This design was run with modified .lib files in place of the original ASAP7 PDK's. Gate delays, capacitances and power were changed (see the excerpt below), so these are not the results of the original ASAP7. The PDK's .lef, .gds and wire RC files are unchanged.

$ cat src/rtl/ahb_master_interface.sv
// AHB-Lite initiator for the AHB-to-APB bridge window: turns local SINGLE/INCR4
// word commands into pipelined AHB address/data phases with wait and ERROR handling.
module ahb_master_interface #(
  parameter logic [31:0] ADDR_LO = 32'h8000_0000,
  parameter logic [31:0] ADDR_HI = 32'h8C00_0000
) (
  input  logic         Hclk,
  input  logic         Hreset,
  input  logic         cmd_valid,
  output logic         cmd_ready,
  input  logic         cmd_write,
  input  logic         cmd_burst,
  input  logic [31:0]  cmd_addr,
  input  logic [127:0] cmd_wdata,
  output logic [1:0]   Htrans,
  output logic [31:0]  Haddr,
  output logic         Hwrite,
  output logic [2:0]   Hsize,
  output logic [2:0]   Hburst,
  output logic [31:0]  Hwdata,
  input  logic         Hreadyout,
  input  logic [1:0]   Hresp,
  input  logic [31:0]  Hrdata,
  output logic         rd_valid,
  output logic [31:0]  rd_data,
  output logic         rd_last,
  output logic         done,
  output logic         err,
  output logic [2:0]   o_dbg_state
);

  typedef enum logic [2:0] {S_IDLE, S_ADDR, S_PIPE, S_DATA, S_RESP} state_t;

  localparam logic [1:0] TR_IDLE   = 2'b00;
  localparam logic [1:0] TR_NONSEQ = 2'b10;
  localparam logic [1:0] TR_SEQ    = 2'b11;

  state_t       r_state;
  logic         r_cmd_ready;
  logic [1:0]   r_htrans;
  logic [31:0]  r_haddr;
  logic         r_hwrite;
  logic [2:0]   r_hburst;
  logic [31:0]  r_hwdata;
  logic         r_rd_valid;
  logic [31:0]  r_rd_data;
  logic         r_rd_last;
  logic         r_done;
  logic         r_err;
  logic         r_burst;
  logic [127:0] r_wdata;
  logic [1:0]   r_beat;
  logic         r_err_seen;
  logic         r_rejected;

  logic [31:0]  w_addr;
  logic         w_reject;
  logic         w_accept;
  logic         w_resp_err;

  // Command handshake: a command transfers on a rising edge where cmd_valid and
  // cmd_ready are both high; cmd_ready is only ever high while the block is idle.
  assign w_addr     = cmd_addr & 32'hFFFF_FFFC;
  assign w_reject   = (w_addr < ADDR_LO) || (w_addr >= ADDR_HI) ||
                      (cmd_burst && (w_addr[9:0] > 10'h3F0));
  assign w_accept   = cmd_valid && r_cmd_ready;
  assign w_resp_err = (Hresp != 2'b00);

  always_ff @(posedge Hclk) begin
    if (Hreset) begin
      r_state     <= S_IDLE;
      r_cmd_ready <= 1'b0;
      r_htrans    <= TR_IDLE;
      r_haddr     <= '0;
      r_hwrite    <= 1'b0;
      r_hburst    <= 3'b000;
      r_hwdata    <= '0;
      r_rd_valid  <= 1'b0;
      r_rd_data   <= '0;
      r_rd_last   <= 1'b0;
      r_done      <= 1'b0;
      r_err       <= 1'b0;
      r_burst     <= 1'b0;
      r_wdata     <= '0;
      r_beat      <= 2'd0;
      r_err_seen  <= 1'b0;
      r_rejected  <= 1'b0;
    end else begin
      r_rd_valid <= 1'b0;
      r_rd_last  <= 1'b0;
      r_done     <= 1'b0;
      r_err      <= 1'b0;
      case (r_state)
        S_IDLE: begin
          r_htrans    <= TR_IDLE;
          r_cmd_ready <= 1'b1;
          r_err_seen  <= 1'b0;
          if (w_accept) begin
            r_cmd_ready <= 1'b0;
            r_burst     <= cmd_burst;
            r_wdata     <= cmd_wdata;
            if (w_reject) begin
              r_state    <= S_RESP;
              r_rejected <= 1'b1;
            end else begin
              r_state  <= S_ADDR;
              r_htrans <= TR_NONSEQ;
              r_haddr  <= w_addr;
              r_hwrite <= cmd_write;
              r_hburst <= cmd_burst ? 3'b011 : 3'b000;
            end
          end
        end
        S_ADDR: begin
          if (Hreadyout) begin
            r_hwdata <= r_wdata[31:0];
            if (r_burst) begin
              r_state  <= S_PIPE;
              r_beat   <= 2'd1;
              r_htrans <= TR_SEQ;
              r_haddr  <= r_haddr + 32'd4;
            end else begin
              r_state  <= S_DATA;
              r_htrans <= TR_IDLE;
            end
          end
        end
        S_PIPE: begin
          if (w_resp_err && !Hreadyout) begin
            // First ERROR cycle: withdraw the pending SEQ, finish in DATA.
            r_htrans   <= TR_IDLE;
            r_err_seen <= 1'b1;
            r_state    <= S_DATA;
          end else if (Hreadyout) begin
            if (w_resp_err) begin
              r_htrans <= TR_IDLE;
              r_state  <= S_RESP;
              r_done   <= 1'b1;
              r_err    <= 1'b1;
            end else begin
              if (!r_hwrite) begin
                r_rd_valid <= 1'b1;
                r_rd_data  <= Hrdata;
              end
              r_hwdata <= r_wdata[{r_beat, 5'd0} +: 32];
              if (r_beat == 2'd3) begin
                r_state  <= S_DATA;
                r_htrans <= TR_IDLE;
              end else begin
                r_beat  <= r_beat + 2'd1;
                r_haddr <= r_haddr + 32'd4;
              end
            end
          end
        end
        S_DATA: begin
          r_htrans <= TR_IDLE;
          if (Hreadyout) begin
            r_state <= S_RESP;
            r_done  <= 1'b1;
            if (w_resp_err || r_err_seen) begin
              r_err <= 1'b1;
            end else if (!r_hwrite) begin
              r_rd_valid <= 1'b1;
              r_rd_data  <= Hrdata;
              r_rd_last  <= 1'b1;
            end
          end
        end
        S_RESP: begin
          // A rejected command spends one extra RESP cycle before its done pulse.
          if (r_rejected) begin
            r_rejected <= 1'b0;
            r_done     <= 1'b1;
            r_err      <= 1'b1;
          end else begin
            r_state     <= S_IDLE;
            r_cmd_ready <= 1'b1;
          end
        end
        default: r_state <= S_IDLE;
      endcase
    end
  end

  assign cmd_ready   = r_cmd_ready;
  assign Htrans      = r_htrans;
  assign Haddr       = r_haddr;
  assign Hwrite      = r_hwrite;
  assign Hsize       = 3'b010;
  assign Hburst      = r_hburst;
  assign Hwdata      = r_hwdata;
  assign rd_valid    = r_rd_valid;
  assign rd_data     = r_rd_data;
  assign rd_last     = r_rd_last;
  assign done        = r_done;
  assign err         = r_err;
  assign o_dbg_state = r_state;

endmodule

$ cat config.mk
export PLATFORM = asap7
export DESIGN_NAME = ahb_master_interface
export DESIGN_NICKNAME = d
export VERILOG_FILES = /design/src/rtl/ahb_master_interface.sv
export SDC_FILE = /design/constraint.sdc
export NUM_CORES = 1
export LEC_CHECK = 0
export BC_NLDM_LIB_FILES = /design/modified/asap7sc7p5t_AO_RVT_FF_nldm_211120.lib /design/modified/asap7sc7p5t_INVBUF_RVT_FF_nldm_220122.lib /design/modified/asap7sc7p5t_OA_RVT_FF_nldm_211120.lib /design/modified/asap7sc7p5t_SIMPLE_RVT_FF_nldm_211120.lib /design/modified/asap7sc7p5t_SEQ_RVT_FF_nldm_220123.lib
export BUFFER_PORTS_ARGS = -buffer_cell BUFx2_ASAP7_75t_R
export CAP_MARGIN = 25
export CORE_MARGIN = 1
export CORE_UTILIZATION = 35
export CORNER = BC
export CTS_CLUSTER_DIAMETER = 30
export DETAILED_ROUTE_END_ITERATION = 7
export PLACE_DENSITY = 0.68
export SLEW_MARGIN = 20
export SYNTH_ARGS = -nofsm -noshare
export SYNTH_HDL_FRONTEND = slang
export SYNTH_SLANG_ARGS = --single-unit
$ cat constraint.sdc
# times in ps, capacitances in fF
create_clock -name Hclk -period 370 [get_ports Hclk]
set_clock_uncertainty 20 [all_clocks]
set_input_delay 18.5 -clock Hclk [delete_from_list [all_inputs] [get_ports Hclk]]
set_output_delay 18.5 -clock Hclk [all_outputs]
set_load 2 [all_outputs]
$ cat asap7_excerpts/config.mk
# From asap7/config.mk (excerpt)
# The design's config.mk overrides what is set with ?=.
export DONT_USE_CELLS          = *x1p*_ASAP7* *xp*_ASAP7*
export DONT_USE_CELLS          += SDF* ICG*
export PLACE_DENSITY ?= 0.60
export MIN_ROUTING_LAYER       ?= M2
export MIN_CLK_ROUTING_LAYER   ?= M4
export MAX_ROUTING_LAYER       ?= M7
$ cat asap7_excerpts/tech.lef
# From asap7/lef/asap7_tech_1x_201209.lef (excerpt)
LAYER M2
  TYPE ROUTING ;
  DIRECTION HORIZONTAL ;
  WIDTH 0.018 ;
  PITCH 0.045 0.036 ;
END M2
LAYER M3
  TYPE ROUTING ;
  DIRECTION VERTICAL ;
  PITCH 0.036 ;
  WIDTH 0.018 ;
END M3
LAYER M4
  TYPE ROUTING ;
  DIRECTION HORIZONTAL ;
  PITCH 0.048 ;
  WIDTH 0.024 ;
END M4
LAYER M5
  TYPE ROUTING ;
  DIRECTION VERTICAL ;
  PITCH 0.048 ;
  WIDTH 0.024 ;
END M5
LAYER M6
  TYPE ROUTING ;
  DIRECTION HORIZONTAL ;
  PITCH 0.064 ;
  WIDTH 0.032 ;
END M6
LAYER M7
  TYPE ROUTING ;
  DIRECTION VERTICAL ;
  PITCH 0.064 ;
  WIDTH 0.032 ;
  TYPE ROUTING ;
  DIRECTION VERTICAL ;
END M7
# From asap7/lef/asap7sc7p5t_28_R_1x_220121a.lef (excerpt)
SITE asap7sc7p5t
  CLASS CORE ;
  SIZE 0.054 BY 0.270 ;
END asap7sc7p5t
$ cat asap7_excerpts/setRC.tcl
# From asap7/setRC.tcl (excerpt)
# Resistance in kohm and capacitance in fF, per um of wire. Final timing uses extracted values instead.
set_layer_rc -layer M2 -resistance 4.62311E-02 -capacitance 1.84542E-01
set_layer_rc -layer M3 -resistance 3.63251E-02 -capacitance 1.53955E-01
set_layer_rc -layer M4 -resistance 2.03083E-02 -capacitance 1.89434E-01
set_layer_rc -layer M5 -resistance 1.93005E-02 -capacitance 1.71593E-01
set_layer_rc -layer M6 -resistance 1.18619E-02 -capacitance 1.76146E-01
set_layer_rc -layer M7 -resistance 1.25311E-02 -capacitance 1.47030E-01
set_wire_rc -signal -resistance 3.23151E-02 -capacitance 1.73323E-01
set_wire_rc -clock -resistance 5.13971E-02 -capacitance 1.44549E-01
$ cat asap7_excerpts/modified/cells.lib
/* Modified .lib (not the original ASAP7 values) */
/* An excerpt, not the whole library; the values are the modified ones that the flow read. Cells:
   for some kinds of gate, the type with the most total area after synthesis of run 1. It also
   covers part of the worst setup path after synthesis of run 1. Delay tables are given for some
   arcs of that path, cut to the rows and columns near its slews and loads. Of an arc's conditions,
   only those that set its delay on the path are kept. The other tables are samples, cut to their
   first index points. All files have the units and conditions of the first. Other cells, attributes
   and tables are omitted. */
/* /design/modified/asap7sc7p5t_AO_RVT_FF_nldm_211120.lib (modified) */
library (asap7sc7p5t_AO_RVT_FF_nldm_211120) {
  delay_model : table_lookup;
  capacitive_load_unit (1,ff);
  leakage_power_unit : "1pW";
  time_unit : "1ps";
  voltage_unit : "1V";
  input_threshold_pct_fall : 50;
  input_threshold_pct_rise : 50;
  nom_voltage : 0.77;
  output_threshold_pct_fall : 50;
  output_threshold_pct_rise : 50;
  slew_lower_threshold_pct_fall : 10;
  slew_lower_threshold_pct_rise : 10;
  slew_upper_threshold_pct_fall : 90;
  slew_upper_threshold_pct_rise : 90;
  lu_table_template (delay_template_7x7_x1) {
    variable_1 : input_net_transition;
    variable_2 : total_output_net_capacitance;
  }
  cell (AO21x1_ASAP7_75t_R) {
    area : 0.08748;
    leakage_power () {
      value : 136.965;
    }
    pin (Y) {
      direction : output;
      function : "(A1 * A2) + (B)";
      timing () {
        related_pin : "A1";
        timing_sense : positive_unate;
        timing_type : combinational;
        cell_rise (delay_template_7x7_x1) {
          index_1 ("5, 10");
          index_2 ("0.72, 1.44");
          values ( \
            "12.6747, 15.0129", \
            "13.5772, 15.9192" \
          );
        }
      }
    }
    pin (A1) {
      direction : input;
      capacitance : 0.74401;
    }
    pin (A2) {
      direction : input;
      capacitance : 0.761008;
    }
    pin (B) {
      direction : input;
      capacitance : 0.761356;
    }
  }
}
/* /design/modified/asap7sc7p5t_INVBUF_RVT_FF_nldm_220122.lib (modified) */
library (asap7sc7p5t_INVBUF_RVT_FF_nldm_211120) {
  lu_table_template (delay_template_7x7_x1) {
    variable_1 : input_net_transition;
    variable_2 : total_output_net_capacitance;
  }
  cell (BUFx2_ASAP7_75t_R) {
    area : 0.0729;
    leakage_power () {
      value : 104.374;
    }
    pin (Y) {
      direction : output;
      function : "A";
    }
    pin (A) {
      direction : input;
      capacitance : 0.559731;
    }
  }
  cell (BUFx6f_ASAP7_75t_R) {
    area : 0.1458;
    pin (Y) {
      direction : output;
      function : "A";
      timing () {
        related_pin : "A";
        timing_sense : positive_unate;
        timing_type : combinational;
        cell_fall (delay_template_7x7_x1) {
          index_1 ("10, 20");
          index_2 ("5.76, 11.52, 23.04");
          values ( \
            "14.6844, 17.3901, 22.1452", \
            "17.723, 20.3791, 25.1315" \
          );
        }
      }
    }
    pin (A) {
      direction : input;
      capacitance : 1.29317;
    }
  }
  cell (INVx1_ASAP7_75t_R) {
    area : 0.04374;
    leakage_power () {
      value : 48.9243;
    }
    pin (Y) {
      direction : output;
      function : "!A";
      timing () {
        related_pin : "A";
        timing_sense : negative_unate;
        timing_type : combinational;
        cell_rise (delay_template_7x7_x1) {
          index_1 ("5, 10, 20");
          index_2 ("0.72, 1.44");
          values ( \
            "7.61913, 10.5162", \
            "9.78734, 12.9832", \
            "12.8558, 17.1008" \
          );
        }
      }
    }
    pin (A) {
      direction : input;
      capacitance : 0.581159;
    }
  }
}
/* /design/modified/asap7sc7p5t_OA_RVT_FF_nldm_211120.lib (modified) */
library (asap7sc7p5t_OA_RVT_FF_nldm_211120) {
  lu_table_template (delay_template_7x7_x1) {
    variable_1 : input_net_transition;
    variable_2 : total_output_net_capacitance;
  }
  power_lut_template (power_template_7x7_x1) {
    variable_1 : input_transition_time;
    variable_2 : total_output_net_capacitance;
  }
  cell (OA211x2_ASAP7_75t_R) {
    area : 0.11664;
    leakage_power () {
      value : 204.358;
    }
    pin (Y) {
      direction : output;
      function : "(A1 * B * C) + (A2 * B * C)";
      timing () {
        related_pin : "B";
        timing_sense : positive_unate;
        timing_type : combinational;
        when : "(A1 * A2 * C)";
        cell_fall (delay_template_7x7_x1) {
          index_1 ("10, 20, 40");
          index_2 ("1.44, 2.88");
          values ( \
            "40.7317, 45.0451", \
            "45.4233, 49.7429", \
            "55.8635, 60.1346" \
          );
        }
      }
      internal_power () {
        related_pin : "C";
        when : "(!A1 * A2 * B)";
        rise_power (power_template_7x7_x1) {
          index_1 ("5, 10, 20");
          index_2 ("1.44, 2.88, 5.76");
          values ( \
            "0.28057, 0.287905, 0.299194", \
            "0.277968, 0.285055, 0.296441", \
            "0.274739, 0.280726, 0.284217" \
          );
        }
      }
    }
    pin (A1) {
      direction : input;
      capacitance : 0.541166;
    }
    pin (A2) {
      direction : input;
      capacitance : 0.570419;
    }
    pin (B) {
      direction : input;
      capacitance : 0.437017;
    }
    pin (C) {
      direction : input;
      capacitance : 0.447261;
    }
  }
}
/* /design/modified/asap7sc7p5t_SIMPLE_RVT_FF_nldm_211120.lib (modified) */
library (asap7sc7p5t_SIMPLE_RVT_FF_nldm_250407) {
  lu_table_template (delay_template_7x7) {
    variable_1 : input_net_transition;
    variable_2 : total_output_net_capacitance;
  }
  power_lut_template (power_template_7x7) {
    variable_1 : input_transition_time;
    variable_2 : total_output_net_capacitance;
  }
  cell (AND2x2_ASAP7_75t_R) {
    area : 0.08748;
    cell_leakage_power : 132.515;
    leakage_power () {
      value : 132.515;
    }
    pin (Y) {
      direction : output;
      function : "(A * B)";
      timing () {
        related_pin : "A";
        timing_sense : positive_unate;
        timing_type : combinational;
        cell_rise (delay_template_7x7) {
          index_1 ("5, 10, 20");
          index_2 ("1.44, 2.88, 5.76");
          values ( \
            "21.1101, 24.7248, 30.9601", \
            "22.5192, 26.1304, 32.3575", \
            "25.0338, 28.6642, 34.9098" \
          );
        }
      }
    }
    pin (A) {
      direction : input;
      capacitance : 0.582493;
    }
    pin (B) {
      direction : input;
      capacitance : 0.594321;
    }
  }
  cell (NAND2x1_ASAP7_75t_R) {
    area : 0.08748;
    cell_leakage_power : 128.52;
    leakage_power () {
      value : 128.52;
    }
    pin (Y) {
      direction : output;
      function : "(!A) + (!B)";
      timing () {
        related_pin : "A";
        timing_sense : negative_unate;
        timing_type : combinational;
        cell_rise (delay_template_7x7) {
          index_1 ("5, 10");
          index_2 ("0.72, 1.44, 2.88");
          values ( \
            "10.2365, 12.8795, 18.0171", \
            "12.4001, 15.0588, 20.2314" \
          );
        }
      }
      internal_power () {
        related_pin : "B";
        rise_power (power_template_7x7) {
          index_1 ("5, 10");
          index_2 ("0.72, 1.44, 2.88");
          values ( \
            "0.432517, 0.472881, 0.509813", \
            "0.394481, 0.429501, 0.470234" \
          );
        }
      }
    }
    pin (A) {
      direction : input;
      capacitance : 1.26241;
    }
    pin (B) {
      direction : input;
      capacitance : 1.26424;
    }
  }
  cell (NOR2x1_ASAP7_75t_R) {
    area : 0.08748;
    cell_leakage_power : 75.6903;
    leakage_power () {
      value : 75.6903;
    }
    pin (Y) {
      direction : output;
      function : "(!A * !B)";
      timing () {
        related_pin : "A";
        timing_sense : negative_unate;
        timing_type : combinational;
        cell_rise (delay_template_7x7) {
          index_1 ("5, 10, 20");
          index_2 ("0.72, 1.44, 2.88");
          values ( \
            "8.44325, 10.794, 15.3917", \
            "9.95984, 12.3856, 17.0063", \
            "11.9137, 14.8059, 19.9403" \
          );
        }
      }
    }
    pin (A) {
      direction : input;
      capacitance : 1.04586;
    }
    pin (B) {
      direction : input;
      capacitance : 1.06002;
    }
  }
  cell (OR2x2_ASAP7_75t_R) {
    area : 0.08748;
    cell_leakage_power : 208.258;
    leakage_power () {
      value : 208.258;
    }
    pin (Y) {
      direction : output;
      function : "(A) + (B)";
    }
    pin (A) {
      direction : input;
      capacitance : 0.683202;
    }
    pin (B) {
      direction : input;
      capacitance : 0.68073;
    }
  }
  cell (OR3x2_ASAP7_75t_R) {
    area : 0.10206;
    pin (Y) {
      direction : output;
      function : "(A) + (B) + (C)";
      timing () {
        related_pin : "A";
        timing_sense : positive_unate;
        timing_type : combinational;
        cell_fall (delay_template_7x7) {
          index_1 ("5, 10");
          index_2 ("2.88, 5.76");
          values ( \
            "31.0455, 36.766", \
            "32.5099, 38.2324" \
          );
        }
      }
    }
    pin (A) {
      direction : input;
      capacitance : 0.778939;
    }
    pin (B) {
      direction : input;
      capacitance : 0.729629;
    }
    pin (C) {
      direction : input;
      capacitance : 0.765656;
    }
  }
  cell (TIEHIx1_ASAP7_75t_R) {
    area : 0.04374;
    cell_leakage_power : 0.968628;
    leakage_power () {
      value : 0.968628;
    }
    pin (H) {
      direction : output;
      function : "1";
    }
  }
}
/* /design/modified/asap7sc7p5t_SEQ_RVT_FF_nldm_220123.lib (modified) */
library (asap7sc7p5t_SEQ_RVT_FF_nldm_220123) {
  lu_table_template (delay_template_7x7) {
    variable_1 : input_net_transition;
    variable_2 : total_output_net_capacitance;
  }
  power_lut_template (passive_power_template_7x1) {
    variable_1 : input_transition_time;
  }
  cell (DFFHQNx1_ASAP7_75t_R) {
    area : 0.2916;
    leakage_power () {
      value : 179.331;
    }
    pin (QN) {
      direction : output;
      function : "IQN";
      timing () {
        related_pin : "CLK";
        timing_sense : non_unate;
        timing_type : rising_edge;
        cell_fall (delay_template_7x7) {
          index_1 ("5, 10");
          index_2 ("2.88, 5.76");
          values ( \
            "54.4508, 66.0574", \
            "56.4545, 68.0597" \
          );
        }
      }
    }
    pin (CLK) {
      direction : input;
      capacitance : 0.438488;
      internal_power () {
        when : "(!D * !QN)";
        fall_power (passive_power_template_7x1) {
          index_1 ("5, 10, 20");
          values ( \
            "1.27009, 1.25984, 1.25072" \
          );
        }
      }
    }
    pin (D) {
      direction : input;
      capacitance : 0.521934;
    }
    ff (IQN,IQNN) {
      clocked_on : "CLK";
      next_state : "!D";
    }
  }
}
# results with the modified .lib
# == The excerpt's cells in the synthesized netlist of run 1 ==
# synth_cells_by_type
cell_type,count,total_area_um2
DFFHQNx1,239,69.692
OA211x2,205,23.911
NAND2x1,145,12.685
BUFx2,113,8.238
AO21x1,77,6.736
INVx1,149,6.517
AND2x2,47,4.112
OR2x2,42,3.674
NOR2x1,15,1.312
OR3x2,2,0.204
BUFx6f,1,0.146
TIEHIx1,1,0.044
types not in the excerpt (26),208,25.923
total,1244,163.194

# == Cell delays on the worst setup path before layout of run 1 ==
# No wires, ideal clock.
# synth_launch
kind,register -> register
launch_clock_arrival_ps,0.0
# synth_arcs
cell_type,arc,edges,in_slew_ps,fanout,load_cap_fF,arc_delay_ps
DFFHQNx1,CLK->QN,rise->fall,0.0,6,4.33,58.3
OR5x1,B->Y,fall->fall,41.3,4,2.70,51.6
OR3x1,C->Y,fall->fall,26.8,1,1.29,30.5
BUFx6f,A->Y,fall->fall,14.8,8,7.02,16.7
OR3x2,A->Y,fall->fall,9.3,7,5.39,37.3
OR5x1,E->Y,fall->fall,24.4,2,2.06,48.0
OR4x1,D->Y,fall->fall,22.7,1,0.43,32.6
OA211x2,B->Y,fall->fall,10.2,1,0.52,38.1
# synth_capture
arrival_time_ps,313.2
required_time_ps,334.7
slack_ps,21.6

# results with the modified .lib
==> flow_metrics.py, run 1 <==
metrics = {
    "final_layout": {
        "layout_common_cells": "1041 x BUFx2, 238 x DFFHQNx1, 205 x OA211x2",
        "area_growth_pct": 51.44,
        "final_util": 0.5378,
        "drive_gt1_frac": 0.6420,
        "nets": 2438,
        "layout_commonest_cell": "BUFx2",
        "fill_cells": 2010,
        "diodes": 0,
    },
    "setup_path": {
        "end_kind": "register",
        "start_kind": "register",
        "crit_type": "reg -> reg",
        "required_ps": 407,
        "arrival_ps": 379,
        "r2r_setup_slack_ps": 29,
        "cp_max_fo": 7,
    },
    "route": {
        "vias_per_cell": 6.877,
        "drt_iter0_drc": 358,
        "dr.pass1.iters": 4,
        "routed_wl_mm": 5.366,
        "vias": 16530,
        "drc_errors": 0,
        "routedWlPerCell_um": 2.232,
        "ant_nets": 0,
    },
    "die": {
        "die-area_sq_um": 556.6,
        "die_w_um": 23.59,
        "num_io_pins": 313,
        "start_util": 0.3551,
        "die_height_um": 23.59,
        "rows": 79,
        "fp.coreArea_sq_um": 459.6,
    },
    "pwr": {
        "ir_worst_vdd_uv": 15120,
        "power.density_nw_per_um2": 25150,
        "power_leakage_nw": 221.5,
    },
    "timing": {
        "finalCritPeriodShare": 0.9228,
        "finalSetupViolations": 0,
        "max_slew_margin": 0.5380,
        "fin_hold_ws_ps": -0.3147,
        "tightest_slew_ps": 147.8,
        "max_freq_mhz": 2929,
        "final.setup.tns_ps": 0,
        "min_period_ps": 341.4,
        "rsz0062_at_grt": "false",
        "hold_violations": 3,
        "slew_viol_final": 0,
    },
    "outcome": {
        "violations": "hold timing",
        "outcome": "complete, but fails checks",
    },
    "synth": {
        "yosys.area.top_type": "DFFHQNx1",
        "avgSynthCellArea_sq_um": 0.1312,
        "synth_xor_xnor_area_share": 0,
        "synthDistinctLibCells": 38,
        "syn-cell-area_sq_um": 163.2,
        "synth_compound_gate_area_share": 0.3064,
        "yosys_warnings": 1,
        "synthCells": 1244,
        "synth-seq-cells": 239,
        "synth_simple_gate_area_share": 0.1723,
        "synth_top_area_frac": 0.4271,
        "synth_fa_ha_area_frac": 0,
        "synth_comb_area_leader": "compound AO/OA/AOI/OAI gates",
        "yosysSeqAreaShare": 0.4271,
        "synth_area_leaders": "DFFHQNx1 43%, OA211x2 15%, NAND2x1 7.8%",
    },
    "cts": {
        "clkTransAtPathRegs_ps": 13,
        "cts_setup_buffers": 0,
        "cts_resized": 0,
        "ctsHoldBuffers": 336,
        "cts_tree": "done",
        "cts_made_buffers": 15,
        "clock_latency_ps": 64,
        "clockRootBuffer": "BUFx8",
        "clock-sinks": 239,
        "clk_path_buf_depth": 3,
        "htree_levels": 1,
    },
    "run": {
        "max_cap_viol_count": 0,
    },
    "global_routing": {
        "grt_pass1_wl_mm": 6.976,
        "overflow": 0,
        "grtUsageTotal": 0.09578,
        "grt_max_degree": 74,
        "grt_pass1_vias": 13270,
    },
    "hold_path": {
        "holdCritPathClass": "in -> reg",
    },
    "placement": {
        "dp_hpwl_mm": 3.016,
        "gp_congestion": 0.5530,
        "portBuffers": 304,
    },
}
synth_stat cells:
| library cell | n |
|---|---|
| DFFHQNx1 | 239 |
| OA211x2 | 205 |
| INVx1 | 149 |
| NAND2x1 | 145 |
| BUFx2 | 113 |
| AO21x1 | 77 |
| AND2x2 | 47 |
| OR2x2 | 42 |
| AO221x1 | 35 |
| OAI22x1 | 32 |
| OR3x1 | 23 |
| NOR2x1 | 15 |
| OA21x2 | 15 |
| AO32x1 | 14 |
| AND3x1 | 13 |
| OAI21x1 | 13 |
| AOI221x1 | 12 |
| OR4x1 | 12 |
| AOI21x1 | 8 |
| OR5x1 | 5 |
| AO22x1 | 4 |
| AND4x1 | 3 |
| BUFx3 | 3 |
| AND5x1 | 2 |
| AOI22x1 | 2 |
| INVx2 | 2 |
| OR2x4 | 2 |
| OR3x2 | 2 |
| AO222x2 | 1 |
| AOI211x1 | 1 |
| BUFx6f | 1 |
| NOR3x1 | 1 |
| OA22x2 | 1 |
| OA31x2 | 1 |
| OR3x4 | 1 |
| OR4x2 | 1 |
| TIEHIx1 | 1 |
| TIELOx1 | 1 |
stage by stage:
| stage | worst slack, ps | hold slack, ps | power [mW] | instances | area [sq um] |
|---|---|---|---|---|---|
| after global routing | 20.48 | -2.893 | 6.336 | 2404 | 247.1 |
| after floorplan | 21.57 | 7.316 | 4.248 | 1248 | 163.4 |
| final | 28.55 | -0.3147 | 6.215 | 2404 | 247.1 |
| after global placement | 26.04 | 22.57 | 4.631 | 1642 | 186.6 |
| after detailed placement | 24.74 | 23.27 | 4.642 | 1642 | 186.6 |
| after CTS | 31.38 | -39.86 | 5.955 | 2003 | 217.9 |
layer usage:
| metal | GRT usage | vias to the layer above | routed length, um |
|---|---|---|---|
| M2 | 0.2303 | 8819 | 1961 |
| M6 | 0 | 2 | 0 |
| M4 | 0.02898 | 180 | 537 |
| M7 | 0 | - | 0 |
| M3 | 0.1851 | 1194 | 2669 |
| M1 | - | 6335 | - |
| M5 | 0.02436 | 2 | 198 |
kinds of logic after synthesis:
logic type	after synthesis
AO/OA/AOI/OAI	421
flip-flops	239
AND/OR/NAND/NOR	314
other	2
buffers and inverters	268
sequential cells by signal, indices dropped and copies added, names as in the netlist:
name,cells
rd_last,1
rd_data,32
Htrans,2
done,1
r_wdata,128
rd_valid,1
r_beat,2
o_dbg_state,3
r_err_seen,1
r_rejected,1
err,1
cmd_ready,1
Hwdata,32
Haddr,30
Hwrite,1
r_burst,1
Hburst,1
final cells by class:
class                   instances  area (sq um)  area share
clock buffers                  20         5.890     0.02383
repair buffers               1090         80.76      0.3268
multi-input cells             735         78.28      0.3167
well taps                     158         4.607     0.01864
inverters                     151         6.692     0.02708
clock inverters                 5        0.9477    0.003835
flip-flops and latches        239         69.71      0.2820
tie cells                       6        0.2624    0.001062
critical path, cell delays in order, from the launching register on:
cell	delay [ps]
DFFHQNx1	60
OR5x1	56
OR3x1	34
OR3x2	42
OR5x1	50
OR4x1	34
OA211x2	39
where the power goes:
part | switching (mW) | leakage, nW | internal [mW] | total [mW]
sequential | 0.161 | 46.7 | 2.41 | 2.58
clock | 0.348 | 7.85 | 0.744 | 1.09
combinational | 1.02 | 167 | 1.53 | 2.55
path summary, 6_finish.rpt:
check                                    from          end  depth (start not counted)
worst max-delay path                 Haddr[5]    Haddr[31]                          6
worst min-delay path            cmd_wdata[12]  r_wdata[12]                          5
worst max register to register       Haddr[5]    Haddr[31]                          6
worst min register to register         Hwrite      rd_last                          2
Note: power is estimated with default switching activity, not from simulation.
==> run 2: changes to the inputs <==
Clock period 370 ps to 390 ps, I/O delays scaled along.
# results with the modified .lib
==> run 2 against run 1 <==
The run still ends with hold timing unresolved. Wire length decreased by 4.8%. Global-route usage fell by 0.36 points. Utilization is 0.75 points lower. Worst setup slack lost 6.8 ps. Sequential power down 5%. Final cell count decreased by 1.3%. Clock-buffer cell count shrank 1. Critical path depth up 2. Clock power fell by 15%. First-iteration DRC count grew 4.7%. Design area decreased by 1.4%. Largest power group unchanged.
==> flow_metrics.py, run 2 (synthesis gave the netlist of run 1 again) <==
metrics = {
    "final_layout": {
        "final_util": 0.5303,
        "layout_common_cells": "1020 x BUFx2, 238 x DFFHQNx1, 205 x OA211x2",
        "area_growth_pct": 49.34,
        "layout_commonest_cell": "BUFx2",
        "top_register": "r_wdata",
        "drive_gt1_frac": 0.6370,
        "diodes": 0,
        "final_cells": 2373,
        "nets": 2408,
        "fill_cells": 1998,
        "largest_register_ffs": 128,
    },
    "global_routing": {
        "busiest_layer": "M2",
        "grt_pass1_vias": 13030,
        "grtUsageTotal": 0.09218,
        "grtUsagem3": 0.1774,
        "grt_pass1_wl_mm": 6.760,
        "m4_usage": 0.02808,
        "overflow": 0,
        "gr-usage-m2": 0.2200,
        "grt_max_degree": 100,
    },
    "timing": {
        "fin_hold_ws_ps": -0.4765,
        "final.setup.tns_ps": 0,
        "tightest_slew_ps": 193.5,
        "finalSetupViolations": 0,
        "hold_violations": 1,
        "min_period_ps": 368.2,
        "timing.final.ws_setup_ps": 21.80,
        "finalCritPeriodShare": 0.9441,
        "max_slew_margin": 0.3953,
        "max_freq_mhz": 2716,
        "slew_viol_final": 0,
        "rsz0062_at_grt": "false",
    },
    "hold_path": {
        "holdCritPathClass": "in -> reg",
    },
    "route": {
        "dr.pass1.iters": 4,
        "vias_per_cell": 6.769,
        "routed_wl_mm": 5.106,
        "wl_m4_um": 531,
        "drt_iter0_drc": 375,
        "vias": 16060,
        "wl_m2_mm": 1.910,
        "routedWlPerCell_um": 2.152,
        "wl_m3_mm": 2.455,
        "ant_nets": 0,
        "drc_errors": 0,
    },
    "die": {
        "die_w_um": 23.59,
        "die-area_sq_um": 556.6,
        "fp.coreArea_sq_um": 459.6,
        "num_io_pins": 313,
        "rows": 79,
        "start_util": 0.3551,
        "die_height_um": 23.59,
    },
    "cts": {
        "cts_setup_buffers": 0,
        "clock-sinks": 239,
        "htree_levels": 1,
        "clkTransAtPathRegs_ps": 13,
        "cts_tree": "done",
        "clk_path_buf_depth": 3,
        "cts_made_buffers": 14,
        "ctsHoldBuffers": 333,
        "cts_resized": 0,
        "clockRootBuffer": "BUFx8",
        "clock_latency_ps": 62,
    },
    "setup_path": {
        "cp_num_buf_inv": 3,
        "slowest_delay_ps": 70,
        "crit_family": "simple AND/OR/NAND/NOR gates",
        "r2r_setup_slack_ps": 22,
        "arrival_ps": 403,
        "reg2reg_from": "o_dbg_state[1]",
        "start_kind": "register",
        "reg2reg_depth": 8,
        "slowest_stage": "DFFHQNx1",
        "required_ps": 425,
        "timing.rr.end": "Haddr[25]",
        "crit_type": "reg -> reg",
        "path_depth": 8,
        "cp-endpoint": "Haddr[25]",
        "end_kind": "register",
        "cp_max_fo": 20,
        "crit_start": "o_dbg_state[1]",
        "cp_cell_sequence": "INVx2 -> AND3x2 -> AO221x1 -> NOR3x1 -> BUFx3 -> AND2x2 -> AO32x1 -> BUFx2",
    },
    "pwr": {
        "power_leakage_nw": 217.9,
        "power.density_nw_per_um2": 23590,
        "ir_worst_vdd_uv": 10770,
    },
    "placement": {
        "dp_hpwl_mm": 2.960,
        "post-place-cells": 1635,
        "gp_congestion": 0.5405,
        "place_ws_ps": 39.08,
        "portBuffers": 304,
    },
    "run": {
        "max_cap_viol_count": 0,
    },
    "outcome": {
        "outcome": "complete, but fails checks",
        "violations": "hold timing",
    },
}
-- run 2: cell count changes in the layout (fill, tap and decap cells not counted), sizes merged --
| cell | delta |
|---|---|
| INV | +1 |
| CKINVDC | -2 |
| BUF | -30 |
-- run 2: where the power goes --
| group | total [mW] | switching (mW) | leakage, nW | internal, mW |
|---|---|---|---|---|
| clock | 0.923 | 0.305 | 6.67 | 0.617 |
| combinational | 2.37 | 0.937 | 165 | 1.43 |
| sequential | 2.46 | 0.162 | 46.7 | 2.29 |
| total | 5.75 | 1.40 | 218 | 4.34 |
-- run 2: layout make-up --
class,count,area [sq um],share of cell area
timing repair buffer,1061,78.54,0.3223
multi-input combinational,735,78.28,0.3212
sequential,239,69.71,0.2860
inverter,151,6.692,0.02746
clock buffer,19,5.293,0.02172
tap,158,4.607,0.01890
clock inverter,4,0.3353,0.001376
tie,6,0.2624,0.001077
-- run 2: layer usage --
layer | up-vias | share of wire
M1 | 6274 | -
M7 | - | 0.00098
M4 | 184 | 0.10
M3 | 1136 | 0.48
M2 | 8461 | 0.37
M6 | 4 | 0.00039
M5 | 4 | 0.039
-- run 2: how the worst min path moves through the flow --
| stage | startpoint | to | slack [ps] | depth (start not counted) |
|---|---|---|---|---|
| after floorplan | Hreset | done | 8 | 2 |
| after global placement | cmd_addr[12] | Haddr[12] | 24 | 3 |
| after detailed placement | cmd_addr[12] | Haddr[12] | 24 | 3 |
| after CTS | Hrdata[22] | rd_data[22] | -37 | 2 |
| after global routing | cmd_wdata[57] | r_wdata[57] | -2 | 5 |
| final | Hreset | r_rejected | -0.5 | 4 |
-- run 2: through the flow --
stage | hold WS, ps | area, sq um | power [mW]
4_1_cts | -37.25 | 215.9 | 5.509
2_1_floorplan | 8.316 | 163.4 | 4.030
5_1_grt | -1.837 | 243.7 | 5.869
3_5_place_dp | 23.95 | 186.0 | 4.386
3_3_place_gp | 23.96 | 186.0 | 4.375
6_report | -0.4765 | 243.7 | 5.749
-- run 2: worst reg2reg max path: cells and delay by family, from the launching register on --
| kind | cells | stage delay, ps |
|---|---|---|
| AOI/OAI and AO/OA | 2 | 58 |
| DFF | 1 | 70 |
| buffers and inverters | 3 | 89 |
| and+or+nand+nor | 3 | 124 |
==> run 3: changes to the inputs <==
Settings changed: PLACE_DENSITY 0.68 to 0.65.
# results with the modified .lib
==> run 3 against run 2 <==
The run now ends clean. Worst setup slack worse by 7.4 ps. Critical endpoint is now Haddr[19]. Register-to-register slack worse by 7 ps. Largest power group unchanged. Sequential power about the same. Power is 0.83% lower. Global-route usage increased by 0.17 points. Die area stayed put. Sequential share of layout area down 0.26 points. Utilization increased by 0.48 points.
==> flow_metrics.py, run 3 (synthesis gave the netlist of run 1 again) <==
metrics = {
    "timing": {
        "tightest_slew_ps": 143.2,
        "fin_hold_ws_ps": 1.099,
        "max_freq_mhz": 2662,
        "rsz0062_at_grt": "false",
        "max_slew_margin": 0.5524,
        "slew_viol_final": 0,
        "finalCritPeriodShare": 0.9631,
        "hold_violations": 0,
        "final.setup.tns_ps": 0,
        "finalSetupViolations": 0,
        "min_period_ps": 375.6,
    },
    "setup_path": {
        "arrival_ps": 411,
        "required_ps": 426,
        "cp_max_fo": 9,
        "cpMostUsedCell": "BUFx2",
        "slowest_stage": "DFFHQNx1",
        "cp_cell_sequence": "INVx2 -> AND3x2 -> AO221x1 -> NOR3x1 -> OA211x2 -> BUFx2 -> AO32x1 -> BUFx2",
        "crit_type": "reg -> reg",
        "start_kind": "register",
        "slowest_delay_ps": 70,
        "end_kind": "register",
    },
    "die": {
        "num_io_pins": 313,
        "start_util": 0.3551,
        "rows": 79,
        "fp.coreArea_sq_um": 459.6,
        "die_w_um": 23.59,
        "die_height_um": 23.59,
        "die-area_sq_um": 556.6,
    },
    "run": {
        "max_cap_viol_count": 0,
    },
    "cts": {
        "clk_path_buf_depth": 3,
        "htree_levels": 1,
        "cts_tree": "done",
        "cts_resized": 0,
        "clockRootBuffer": "BUFx8",
        "clock-sinks": 239,
        "clock_latency_ps": 62,
        "cts_made_buffers": 15,
        "cts_setup_buffers": 0,
        "clkTransAtPathRegs_ps": 15,
    },
    "route": {
        "routedWlPerCell_um": 2.112,
        "routed_wl_mm": 5.072,
        "dr.pass1.iters": 4,
        "drc_errors": 0,
        "drt_iter0_drc": 403,
        "vias_per_cell": 6.707,
        "vias": 16100,
        "ant_nets": 0,
    },
    "global_routing": {
        "overflow": 0,
        "grtUsageTotal": 0.09386,
        "grt_pass1_wl_mm": 6.894,
        "grt_max_degree": 57,
        "grt_pass1_vias": 13150,
    },
    "final_layout": {
        "layout_common_cells": "1043 x BUFx2, 238 x DFFHQNx1, 205 x OA211x2",
        "largest_register_ffs": 128,
        "diodes": 0,
        "nets": 2434,
        "fill_cells": 2024,
        "layout_commonest_cell": "BUFx2",
        "final_util": 0.5351,
        "drive_gt1_frac": 0.6416,
        "fin_area_sq_um": 245.9,
        "top_register": "r_wdata",
        "seqCellArea_sq_um": 69.71,
        "multi_input_area_sq_um": 78.28,
        "area_growth_pct": 50.69,
    },
    "hold_path": {
        "holdCritPathClass": "in -> reg",
    },
    "pwr": {
        "ir_worst_vdd_uv": 14510,
        "power.density_nw_per_um2": 23180,
        "power_leakage_nw": 219.0,
    },
    "placement": {
        "portBuffers": 304,
        "gp_congestion": 0.5400,
        "placed_area_sq_um": 186.1,
        "dp_hpwl_mm": 3.020,
    },
    "outcome": {
        "outcome": "completed",
    },
}
==> run 3: worst max-delay path, delay by kind of cell (launching register included) <==
kind / cells / cell delay [ps]
buffers and inverters: 3 / 68
AO/OA/AOI/OAI: 3 / 119
AND/OR/NAND/NOR: 2 / 89
flip-flops: 1 / 70
==> run 3: metrics by stage <==
stage                     setup slack, ps  cells  power (mW)
after floorplan                     41.57   1248       4.030
after global placement              41.43   1638       4.364
after detailed placement            36.68   1638       4.373
after CTS                           36.85   2000       5.445
after global routing                10.73   2401       5.830
final                               14.39   2401       5.701
==> run 3: final timing paths <==
kind,start,to,slack (ps),depth (start not counted)
max reg2reg,o_dbg_state[1],Haddr[19],14,8
min,cmd_wdata[44],r_wdata[44],1,5
min reg2reg,Hwrite,rd_last,43,2
max,o_dbg_state[1],Haddr[19],14,8
==> run 3: routing by layer <==
metal	track usage	up-vias	wire length, um
M1	-	6328	-
M2	0.2298	8530	1917
M3	0.1791	1062	2457
M6	0	0	0
M4	0.02489	183	502
M5	0.02587	0	195
M7	0	-	0
==> run 3: power breakdown <==
| part | internal (mW) | leakage [nW] | switching, mW |
|---|---|---|---|
| registers | 2.29 | 46.7 | 0.158 |
| clock network | 0.560 | 6.62 | 0.327 |
| logic | 1.42 | 166 | 0.938 |
| total | 4.28 | 219 | 1.42 |
==> run 3: what timing repair did <==
item	CTS	global route
endpoints found under the hold margin	202	195
endpoints found under the setup margin	0	0
hold buffers	336	401
==> run 3: layout make-up <==
cell class,instances,share of cell area
clock inverter,8,0.005869
sequential,239,0.2835
tie,6,0.001067
timing repair buffer,1086,0.3263
tap,158,0.01873
clock buffer,18,0.01909
multi-input combinational,735,0.3183
inverter,151,0.02721
